===== config.mk =====
export PLATFORM = ihp-sg13g2
export DESIGN_NAME = booth_multiplier_n
export DESIGN_NICKNAME = d
export VERILOG_FILES = /design/src/rtl/mult_pkg.sv /design/src/rtl/booth_datapath.sv /design/src/rtl/booth_multiplier_n.sv
export SDC_FILE = /design/constraint.sdc
export NUM_CORES = 1
export LEC_CHECK = 0
export BUFFER_PORTS_ARGS = -buffer_cell sg13g2_buf_2
export CORE_UTILIZATION = 40
export CTS_BUF_LIST = sg13g2_buf_4 sg13g2_buf_8
export CTS_CLUSTER_SIZE = 7
export DETAILED_ROUTE_END_ITERATION = 12
export GPL_TIMING_DRIVEN = 0
export PLACE_DENSITY = 0.65
export SLEW_MARGIN = 15
export SYNTH_ARGS = -nofsm -noshare
export SYNTH_HDL_FRONTEND = slang
export SYNTH_SLANG_ARGS = --single-unit

===== constraint.sdc =====
create_clock -name clk -period 6.55 [get_ports clk]
set_clock_uncertainty 0.1 [all_clocks]
set_input_delay 0.3275 -clock clk [delete_from_list [all_inputs] [get_ports clk]]
set_output_delay 0.3275 -clock clk [all_outputs]
set_load 0.05 [all_outputs]

===== src/rtl/mult_pkg.sv =====
// -----------------------------------------------------------------------------
// mult_pkg
// Shared definitions for the radix-2 Booth multiplier:
//   - state_t   : control FSM states
//   - BOOTH_ADD / BOOTH_SUB : Booth pair {Q[0],Qprev} codes that modify A
//   - ext_width : internal datapath width derived from the operand width
// -----------------------------------------------------------------------------
package mult_pkg;

   typedef enum logic [2:0] {
      IDLE  = 3'd0,
      LOAD  = 3'd1,
      ADD   = 3'd2,
      SHIFT = 3'd3,
      DONE  = 3'd4
   } state_t;

   // {Q[0],Qprev} = 01 ends a run of ones -> add M; 10 starts one -> subtract M
   localparam logic [1:0] BOOTH_ADD = 2'b01;
   localparam logic [1:0] BOOTH_SUB = 2'b10;

   // One guard bit lets the same signed datapath handle unsigned operands
   // after zero extension.
   function automatic int ext_width(input int width);
      return width + 1;
   endfunction

endpackage


===== src/rtl/booth_datapath.sv =====
// -----------------------------------------------------------------------------
// booth_datapath
// Combinational next-state logic for one Booth half-step.
//   E        : internal width (operand width + 1)
//   a_i      : accumulator A
//   q_i      : multiplier register Q
//   qprev_i  : bit shifted out of Q on the previous step
//   m_i      : extended multiplicand M
//   shift_i  : 0 = add/subtract step, 1 = arithmetic right shift step
//   a_o, q_o, qprev_o : next {A,Q,Qprev}
// -----------------------------------------------------------------------------
module booth_datapath
   import mult_pkg::*;
#(
   parameter int E = 9
) (
   input  logic [E-1:0] a_i,
   input  logic [E-1:0] q_i,
   input  logic         qprev_i,
   input  logic [E-1:0] m_i,
   input  logic         shift_i,
   output logic [E-1:0] a_o,
   output logic [E-1:0] q_o,
   output logic         qprev_o
);

   // Select between the Booth add/subtract decode and the {A,Q,Qprev} shift
   always_comb begin
      a_o     = a_i;
      q_o     = q_i;
      qprev_o = qprev_i;
      if (shift_i) begin
         // A msb is replicated so the partial product keeps its sign
         a_o     = {a_i[E-1], a_i[E-1:1]};
         q_o     = {a_i[0], q_i[E-1:1]};
         qprev_o = q_i[0];
      end else begin
         case ({q_i[0], qprev_i})
            BOOTH_ADD: a_o = a_i + m_i;
            BOOTH_SUB: a_o = a_i - m_i;
            default:   a_o = a_i;
         endcase
      end
   end

endmodule


===== src/rtl/booth_multiplier_n.sv =====
// -----------------------------------------------------------------------------
// booth_multiplier_n
// Parametrised radix-2 Booth multiplier with start/done handshake, signed or
// unsigned operands and registered two's-complement and sign-magnitude output.
//   WIDTH        : operand width (>= 2)
//   clk          : system clock
//   reset        : asynchronous active-high reset
//   valid        : start request, sampled only in IDLE
//   signed_mode  : 1 = two's-complement operands, 0 = unsigned (with valid)
//   num_1        : multiplicand
//   num_2        : multiplier
//   busy         : operation in progress (acceptance until DONE is left)
//   ready        : one-cycle completion pulse
//   mult_result  : product (two's complement in signed mode)
//   magnitude    : absolute value of the product
//   sign         : product negative (signed mode only)
// -----------------------------------------------------------------------------
module booth_multiplier_n
   import mult_pkg::*;
#(
   parameter int WIDTH = 8
) (
   input  logic                 clk,
   input  logic                 reset,
   input  logic                 valid,
   input  logic                 signed_mode,
   input  logic [WIDTH-1:0]     num_1,
   input  logic [WIDTH-1:0]     num_2,
   output logic                 busy,
   output logic                 ready,
   output logic [2*WIDTH-1:0]   mult_result,
   output logic [2*WIDTH-1:0]   magnitude,
   output logic                 sign
);

   localparam int E  = ext_width(WIDTH);
   localparam int PW = 2 * WIDTH;
   localparam int CW = $clog2(E + 1);

   localparam logic [CW-1:0] CNT_ONE = {{(CW-1){1'b0}}, 1'b1};
   localparam logic [CW-1:0] CNT_END = CW'(E);
   localparam logic [PW-1:0] PW_ONE  = {{(PW-1){1'b0}}, 1'b1};

   state_t           state_q;
   logic [E-1:0]     a_q;
   logic [E-1:0]     q_q;
   logic [E-1:0]     m_q;
   logic             qprev_q;
   logic [CW-1:0]    cnt_q;
   logic             mode_q;
   logic [WIDTH-1:0] op1_q;
   logic [WIDTH-1:0] op2_q;
   logic             busy_q;
   logic             ready_q;
   logic [PW-1:0]    result_q;
   logic [PW-1:0]    mag_q;
   logic             sign_q;

   logic [E-1:0]     ext1_s;
   logic [E-1:0]     ext2_s;
   logic             shift_sel_s;
   logic [E-1:0]     dp_a_s;
   logic [E-1:0]     dp_q_s;
   logic             dp_qprev_s;
   logic [CW-1:0]    cnt_d;
   logic [PW-1:0]    result_d;
   logic [PW-1:0]    mag_d;
   logic             sign_d;

   booth_datapath #(
      .E (E)
   ) u_datapath (
      .a_i     (a_q),
      .q_i     (q_q),
      .qprev_i (qprev_q),
      .m_i     (m_q),
      .shift_i (shift_sel_s),
      .a_o     (dp_a_s),
      .q_o     (dp_q_s),
      .qprev_o (dp_qprev_s)
   );

   // Operand extension, step selection and result formatting from the shifted {A,Q}
   always_comb begin
      // msb of the operand only propagates into the guard bit in signed mode
      ext1_s      = {op1_q[WIDTH-1] & mode_q, op1_q};
      ext2_s      = {op2_q[WIDTH-1] & mode_q, op2_q};
      shift_sel_s = (state_q == SHIFT);
      cnt_d       = cnt_q + CNT_ONE;
      // The true product fits in PW bits: drop the top guard bits of {A,Q}
      result_d    = {dp_a_s[WIDTH-2:0], dp_q_s};
      sign_d      = mode_q & result_d[PW-1];
      if (sign_d) begin
         mag_d = ~result_d + PW_ONE;
      end else begin
         mag_d = result_d;
      end
   end

   // Control FSM, Booth registers, iteration counter and registered outputs
   always_ff @(posedge clk or posedge reset) begin
      if (reset) begin
         state_q  <= IDLE;
         a_q      <= {E{1'b0}};
         q_q      <= {E{1'b0}};
         m_q      <= {E{1'b0}};
         qprev_q  <= 1'b0;
         cnt_q    <= {CW{1'b0}};
         mode_q   <= 1'b0;
         op1_q    <= {WIDTH{1'b0}};
         op2_q    <= {WIDTH{1'b0}};
         busy_q   <= 1'b0;
         ready_q  <= 1'b0;
         result_q <= {PW{1'b0}};
         mag_q    <= {PW{1'b0}};
         sign_q   <= 1'b0;
      end else begin
         case (state_q)
            IDLE: begin
               ready_q <= 1'b0;
               if (valid) begin
                  op1_q   <= num_1;
                  op2_q   <= num_2;
                  mode_q  <= signed_mode;
                  busy_q  <= 1'b1;
                  state_q <= LOAD;
               end else begin
                  busy_q  <= 1'b0;
                  state_q <= IDLE;
               end
            end
            LOAD: begin
               a_q     <= {E{1'b0}};
               q_q     <= ext2_s;
               m_q     <= ext1_s;
               qprev_q <= 1'b0;
               cnt_q   <= {CW{1'b0}};
               state_q <= ADD;
            end
            ADD: begin
               a_q     <= dp_a_s;
               q_q     <= dp_q_s;
               qprev_q <= dp_qprev_s;
               state_q <= SHIFT;
            end
            SHIFT: begin
               a_q     <= dp_a_s;
               q_q     <= dp_q_s;
               qprev_q <= dp_qprev_s;
               cnt_q   <= cnt_d;
               if (cnt_d == CNT_END) begin
                  result_q <= result_d;
                  mag_q    <= mag_d;
                  sign_q   <= sign_d;
                  ready_q  <= 1'b1;
                  state_q  <= DONE;
               end else begin
                  state_q  <= ADD;
               end
            end
            DONE: begin
               ready_q <= 1'b0;
               busy_q  <= 1'b0;
               state_q <= IDLE;
            end
            default: begin
               ready_q <= 1'b0;
               busy_q  <= 1'b0;
               state_q <= IDLE;
            end
         endcase
      end
   end

   assign busy        = busy_q;
   assign ready       = ready_q;
   assign mult_result = result_q;
   assign magnitude   = mag_q;
   assign sign        = sign_q;

endmodule


==> results.py, run 1 <==
metrics = {
    "clocking": {
        "cts_buffer_depth": 2,
        "cts_inserted_buffers": 17,
        "cts_tree": "built",
        "hold_buffers": 0,
        "path_clk_slew_ps": 30,
        "clock-root-buffer": "buf_8",
        "clkSinkCount": 86,
        "cts_setup_buffers": 0,
        "cts_resized": 0,
        "htree_levels": 4,
        "clkLatencyLatePin_ps": 230,
    },
    "timing": {
        "rsz0062_at_grt": "no",
        "tightest_slew_ps": 408,
        "finalWorstSetupSlack_ps": 3540,
        "max_freq_ghz": 0.332,
        "finalCriticalPeriod_ps": 3010,
        "slew_viol_final": 0,
        "drv_fanout": 1,
        "max_slew_margin_pct": 83.7,
        "hold_viol": 0,
        "setup_viol": 0,
        "final.setup.tns_ps": 0,
        "period_share_pct": 46.0,
    },
    "grt": {
        "grt_pass1_wl_um": 33600,
        "globalRouteOverflowTotal": 0,
        "grt_max_degree": 17,
        "grt.total_usage_pct": 8.08,
        "antenna_found_initial": 0,
        "grt_pass1_vias": 4905,
    },
    "floorplanning": {
        "fp-row-count": 40,
        "num_io_pins": 55,
        "initial_core_util_pct": 40.8,
        "die_area_mm2": 0.0357,
        "taps": 0,
        "die_x_um": 189,
        "core_area_mm2": 0.0232,
        "die_h_um": 189,
    },
    "placement": {
        "place.gp.congestion": 0.474,
        "io_buffers": 54,
        "pre_cts_slack_ps": 3600,
        "dp_hpwl_um": 16700,
    },
    "final_layout": {
        "final_common_cell": "dfrbpq_1",
        "fin_nets": 743,
        "final_layout_size_suffix_gt1_share_pct": 14.4,
        "syn2layout_area_growth_pct": 13.5,
        "layout_common_cells": "dfrbpq_1 (86), buf_1 (73), buf_2 (65), o21ai_1 (58), nand2_1 (46)",
        "fillers": 1410,
        "num_antenna_cells": 0,
    },
    "detailed_routing": {
        "routed-via-count": 4970,
        "routed_wl_um": 21100,
        "drc": 0,
        "vias_per_cell": 6.80,
        "drtPass1Iterations": 5,
        "ant_nets": 0,
        "post_drt_wl_per_cell_um": 28.8,
        "initialDrtViolationCount": 346,
    },
    "power": {
        "power_density_mw_per_mm2": 283,
        "cellLeakagePower_uw": 0.834,
        "ir_drop_mv": 5.23,
    },
    "logic_synthesis": {
        "synth-seq-cells": 86,
        "synth_flop_cell": "dfrbpq_1",
        "yosys.area.top_type": "dfrbpq_1",
        "synth_nets": 624,
        "synthTopCellsByArea": "dfrbpq_1 (44%), mux2_1 (6.5%), o21ai_1 (5.6%), nand3_1 (3.8%), nand2_1 (3.5%)",
        "ys_warn_count": 1,
        "postSynthCellCount": 604,
        "ys_seq_area_share_pct": 44.4,
        "synthDistinctLibCells": 37,
        "synth_area_mm2": 0.00948,
        "synth_top_area_share_pct": 44.4,
        "postSynthAreaPerCell_um2": 15.7,
    },
    "setup_path": {
        "worstPathCellList": "buf_16 > nor2b_2 > buf_8 > buf_1 > o21ai_1 > nand2_2 > a221oi_1 > nand4_1 > and2_1 > a221oi_1 > nand3_1 > a21o_1 > buf_4 > buf_8 > buf_1 > o21ai_1 > nand3_1",
        "critPathCapture": "magnitude[4]$_DFFE_PP0P_",
        "crit_start": "qprev_q$_DFFE_PP0P_",
        "startpoint_type": "flop",
        "cp.arrival_ps": 3020,
        "r2r_start": "qprev_q$_DFFE_PP0P_",
        "end_kind": "flop",
        "crit_slowest_cell": "o21ai_1",
        "crit_type": "flop to flop",
        "r2r_slack_ps": 3540,
        "r2r-end": "magnitude[4]$_DFFE_PP0P_",
        "cp_max_fo": 8,
        "reg2reg_depth": 17,
        "cp_num_cells": 17,
        "worst-path-buf-inv": 6,
        "cp.required_ps": 6550,
        "path_delay_family": "compound AO/OA/AOI/OAI gates",
        "crit_path_max_incr_delay_ps": 300,
    },
    "status": {
        "outcome": "finished with violations",
        "violations": "max-fanout violations",
    },
    "hold_path": {
        "hp-class": "primary input to flop",
    },
    "job": {
        "max-cap-violations": 0,
    },
}
==> power by group <==
| part | switching [µW] | internal, µW |
|---|---|---|
| Clock | 144 | 194 |
| Sequential | 88.9 | 1040 |
| Combinational | 950 | 623 |
==> state kept, by name, summed over array words and instances (netlist names) <==
signal,flops
a_q,9
busy,1
cnt_q,4
m_q,9
magnitude,15
mode_q,1
mult_result,16
op1_q,8
op2_q,8
q_q,9
qprev_q,1
ready,1
sign,1
state_q,3
==> stage by stage <==
stage          utilization (%)  total power (µW)  hold WS, ps  instances  area (µm²)
2_1_floorplan                -              2280          163        604        9480
3_3_place_gp              42.9              2600          176        658        9970
3_5_place_dp              44.4              2690          178        704       10300
4_1_cts                   46.3              3030          168        731       10800
5_1_grt                   46.3              3230          152        731       10800
6_report                  46.3              3040          184        731       10800
==> metal layers <==
metal	wire length [µm]	track usage, %
Metal2	11300	21.3
Metal3	8880	11.9
Metal5	16	0
Metal4	877	0.125
==> worst min-delay path by stage <==
stage / start / endpoint / slack [ps] / cells past startpoint
CTS: num_2[3] / op2_q[3]$_DFFE_PP0P_ / 170 / 2
detailed placement: mult_result[1]$_DFFE_PP0P_ / mult_result[1]$_DFFE_PP0P_ / 180 / 2
global placement: mult_result[10]$_DFFE_PP0P_ / mult_result[10]$_DFFE_PP0P_ / 180 / 2
floorplan: op1_q[1]$_DFFE_PP0P_ / m_q[1]$_DFFE_PP0P_ / 160 / 2
global route: num_2[4] / op2_q[4]$_DFFE_PP0P_ / 150 / 2
finish: num_2[4] / op2_q[4]$_DFFE_PP0P_ / 180 / 2
==> worst register-to-register path: stages (launching register included) <==
cell	delay (ps)
dfrbpq_1	210
buf_16	90
nor2b_2	50
buf_8	80
buf_1	140
o21ai_1	300
nand2_2	140
a221oi_1	250
nand4_1	280
and2_1	160
a221oi_1	200
nand3_1	170
a21o_1	140
buf_4	90
buf_8	80
buf_1	160
o21ai_1	140
nand3_1	120
==> cell type report <==
type / count / area [µm²] / share of cell area (%)
multi-input combinational: 443 / 4580 / 42.6
sequential: 86 / 4210 / 39.2
timing repair buffer: 100 / 824 / 7.66
buffer: 51 / 552 / 5.13
clock buffer: 17 / 401 / 3.73
inverter: 24 / 134 / 1.25
clock inverter: 10 / 54.4 / 0.506
==> synth_stat cells, types with 5 or more instances <==
| master | count |
|---|---|
| nand3b_1 | 5 |
| buf_4 | 8 |
| buf_2 | 11 |
| nor4_1 | 7 |
| a22oi_1 | 18 |
| o21ai_1 | 58 |
| nand3_1 | 40 |
| nor3_1 | 26 |
| or2_1 | 5 |
| xnor2_1 | 6 |
| dfrbpq_1 | 86 |
| mux2_1 | 34 |
| and3_1 | 7 |
| nor2_1 | 41 |
| nand2_1 | 46 |
| inv_1 | 22 |
| a21oi_1 | 32 |
| nand4_1 | 6 |
| buf_1 | 27 |
| nor2b_1 | 8 |
| xor2_1 | 6 |
| a221oi_1 | 16 |
| nand2b_1 | 11 |
| a21o_1 | 22 |
| and2_1 | 35 |
==> kinds of logic after synthesis <==
logic type / synth area share (%)
AND/OR/NAND/NOR: 23.1
AO/OA/AOI/OAI: 16.2
flip-flops: 44.4
buffers and inverters: 7.23
multiplexers: 7.14
XOR/XNOR: 1.84
Power figures use the tool's default switching activity.
==> run 2: changes to the inputs <==
--- a/config.mk
+++ b/config.mk
@@ -5,13 +5,14 @@
 export SDC_FILE = /design/constraint.sdc
 export NUM_CORES = 1
 export LEC_CHECK = 0
+export ABC_AREA = 1
 export BUFFER_PORTS_ARGS = -buffer_cell sg13g2_buf_2
 export CORE_UTILIZATION = 40
 export CTS_BUF_LIST = sg13g2_buf_4 sg13g2_buf_8
 export CTS_CLUSTER_SIZE = 7
 export DETAILED_ROUTE_END_ITERATION = 12
 export GPL_TIMING_DRIVEN = 0
-export PLACE_DENSITY = 0.65
+export PLACE_DENSITY = 0.66
 export SLEW_MARGIN = 15
 export SYNTH_ARGS = -nofsm -noshare
 export SYNTH_HDL_FRONTEND = slang
==> constraint.sdc (replaced) <==
create_clock -name clk -period 3 [get_ports clk]
set_clock_uncertainty 0.1 [all_clocks]
set_input_delay 0.15 -clock clk [delete_from_list [all_inputs] [get_ports clk]]
set_output_delay 0.15 -clock clk [all_outputs]
set_load 0.05 [all_outputs]
==> results.py, run 2 <==
metrics = {
    "status": {
        "outcome": "finished with violations",
        "violations": "max-fanout violations",
    },
    "setup_path": {
        "cp.arrival_ps": 2600,
        "worst-path-buf-inv": 12,
        "worstPathCellList": "nand2_2 > nor2_2 > buf_8 > buf_1 > buf_2 > buf_1 > buf_1 > buf_1 > buf_1 > buf_2 > nand2_1 > nand2_1 > buf_4 > buf_1 > buf_4 > buf_2 > nand4_1 > nand3_1 > nand2_1",
        "cp.required_ps": 3010,
        "crit_path_max_incr_delay_ps": 210,
        "reg2reg_depth": 19,
        "crit_start": "state_q[0]$_DFF_PP0_",
        "r2r_start": "state_q[0]$_DFF_PP0_",
        "r2r_slack_ps": 420,
        "cpMostUsedCell": "buf_1",
        "crit_type": "flop to flop",
        "r2r-end": "magnitude[1]$_DFFE_PP0P_",
        "cp_max_fo": 8,
        "cp_num_cells": 19,
        "critPathCapture": "magnitude[1]$_DFFE_PP0P_",
        "end_kind": "flop",
        "path_delay_family": "buffers and inverters",
        "crit_slowest_cell": "dfrbpq_1",
        "startpoint_type": "flop",
    },
    "power": {
        "ir_drop_mv": 13.8,
        "p_clk_share_pct": 12.9,
        "cellLeakagePower_uw": 0.662,
        "pwr-share-seq_pct": 44.2,
        "p_int_uw": 3590,
        "switchingPower_uw": 2010,
        "swShare_pct": 35.8,
        "power_density_mw_per_mm2": 597,
        "p_comb_share_pct": 43.0,
    },
    "timing": {
        "max_freq_ghz": 0.387,
        "period_share_pct": 86.1,
        "finalWorstSetupSlack_ps": 416,
        "slew_viol_final": 0,
        "setup_viol": 0,
        "max_slew_margin_pct": 85.2,
        "tightest_slew_ps": 370,
        "final.setup.tns_ps": 0,
        "drv_fanout": 1,
        "holdWs_ps": 24.9,
        "finalCriticalPeriod_ps": 2580,
        "hold_viol": 0,
        "rsz0062_at_grt": "no",
    },
    "detailed_routing": {
        "initialDrtViolationCount": 124,
        "routed_wl_um": 14600,
        "vias_per_cell": 5.65,
        "post_drt_wl_per_cell_um": 22.8,
        "ant_nets": 0,
        "wl_metal2_um": 7780,
        "drc": 0,
        "wl_metal3_um": 6750,
        "wl_metal4_um": 109,
        "drtPass1Iterations": 4,
        "routed-via-count": 3619,
    },
    "clocking": {
        "cts_tree": "built",
        "clock-root-buffer": "buf_8",
        "clkSinkCount": 86,
        "cts_buffer_depth": 2,
        "clkLatencyLatePin_ps": 230,
        "path_clk_slew_ps": 30,
        "cts_inserted_buffers": 17,
        "htree_levels": 4,
    },
    "placement": {
        "io_buffers": 54,
        "dp_hpwl_um": 11600,
        "place.gp.congestion": 0.498,
        "pre_cts_slack_ps": 316,
    },
    "floorplanning": {
        "core_area_mm2": 0.0191,
        "die_x_um": 176,
        "die_h_um": 176,
        "fp-row-count": 36,
        "num_io_pins": 55,
        "initial_core_util_pct": 41.5,
        "taps": 0,
        "die_area_mm2": 0.0309,
    },
    "job": {
        "max-cap-violations": 0,
    },
    "logic_synthesis": {
        "yosysMostFrequentCell": "dfrbpq_1",
        "synthTopCellsByArea": "dfrbpq_1 (53%), nand2_1 (7.8%), o21ai_1 (5.1%), a21oi_1 (4.8%), nand3_1 (4.1%)",
        "synth_nets": 530,
        "postSynthCellCount": 510,
        "synth-seq-cells": 86,
        "synth_top_area_share_pct": 53.0,
        "postSynthAreaPerCell_um2": 15.6,
        "ys_top_cells_by_count": "dfrbpq_1 (86), nand2_1 (85), inv_1 (54)",
        "synth_flop_cell": "dfrbpq_1",
        "synthDistinctLibCells": 26,
        "synth_area_mm2": 0.00794,
        "ys_warn_count": 1,
        "ys_seq_area_share_pct": 53.0,
        "yosys.area.top_type": "dfrbpq_1",
    },
    "final_layout": {
        "fin_nets": 653,
        "layout_common_cells": "dfrbpq_1 (86), nand2_1 (85), inv_1 (64), buf_2 (58), buf_1 (54)",
        "syn2layout_area_growth_pct": 18.1,
        "fillers": 1122,
        "final_layout_size_suffix_gt1_share_pct": 15.9,
        "num_antenna_cells": 0,
        "largest_reg_flops": 16,
        "final_common_cell": "dfrbpq_1",
    },
    "grt": {
        "grt.total_usage_pct": 6.67,
        "grt_pass1_wl_um": 23500,
        "grt_pass1_vias": 3817,
        "globalRouteOverflowTotal": 0,
        "antenna_found_initial": 0,
        "grt_max_degree": 17,
    },
    "hold_path": {
        "hp-class": "primary input to flop",
        "hp-start": "num_2[3]",
    },
}
## run 2: changes by cell type in the layout (fill, tap and decap cells not counted), moves of 14 or more
cell / before / now
and2_1: 35 / 0
nand2_1: 46 / 85
inv_1: 32 / 64
a21o_1: 22 / 6
nor3_1: 26 / 2
dlygate4sd3_1: 0 / 14
mux2_1: 34 / 13
buf_1: 73 / 54
a221oi_1: 16 / 0
## run 2: layout make-up
class	instances	area (µm²)	share of cell area [%]
inverters	58	323	3.44
clock inverters	10	54.4	0.580
multi-input cells	341	3190	34.0
plain buffers	25	216	2.30
clock buffers	17	401	4.27
flip-flops and latches	86	4210	44.9
repair buffers	104	983	10.5
## run 2: kinds of logic (layout without fill, tap and decap cells)
kind of cell / Yosys count / count (layout) / share of synthesized area, %
buffers and inverters: 83 / 214 / 6.78
multiplexers: 13 / 13 / 2.97
AO/OA/AOI/OAI: 100 / 100 / 11.9
AND/OR/NAND/NOR: 209 / 209 / 21.8
XOR/XNOR: 19 / 19 / 3.47
flip-flops: 86 / 86 / 53.0
## run 2: how the worst min path moves through the flow
stage | endpoint | depth (start not counted) | slack (ps)
after floorplan | mode_q$_DFFE_PP0P_ | 2 | 160
after global placement | sign$_DFFE_PP0P_ | 2 | 180
after detailed placement | mult_result[12]$_DFFE_PP0P_ | 2 | 180
after CTS | op1_q[2]$_DFFE_PP0P_ | 2 | 1
after global routing | op2_q[3]$_DFFE_PP0P_ | 2 | 3
final | op2_q[3]$_DFFE_PP0P_ | 2 | 20
## run 2: power groups by stage
stage          Combinational (µW)  Clock (µW)  Sequential, µW
6_report                     2410         720            2470
5_1_grt                      2680         776            2520
4_1_cts                      2400         735            2480
3_5_place_dp                 2380           0            2490
3_3_place_gp                 2270           0            2490
2_1_floorplan                1490           0            2760
## run 2: per-stage QoR
| stage | util, % | power [µW] | area (µm²) | instances |
|---|---|---|---|---|
| 2_1_floorplan | - | 4250 | 7940 | 510 |
| 3_3_place_gp | 44.1 | 4750 | 8430 | 564 |
| 3_5_place_dp | 45.4 | 4880 | 8690 | 600 |
| 4_1_cts | 48.7 | 5610 | 9310 | 637 |
| 5_1_grt | 49.0 | 5980 | 9380 | 641 |
| 6_report | 49.0 | 5600 | 9380 | 641 |
## run 2: what timing repair did
item	in CTS	in global routing
hold endpoints to repair	10	4
resized for setup	0	2
hold buffers	10	4
endpoints found under the setup margin	0	3
setup buffers	0	0
## run 2: routing by layer
layer	vias up	global-route usage, %	part of all wire (%)
Metal1	1981	-	-
Metal2	1615	16.0	53
Metal3	23	11.2	46
Metal4	0	0	0.74
Metal5	-	0	0
## run 2: worst register-to-register path, delay by kind of cell, from the launching register on
kind	cells	stage delay, ps
buf+inv	12	1610
flops	1	210
simple gates	7	560
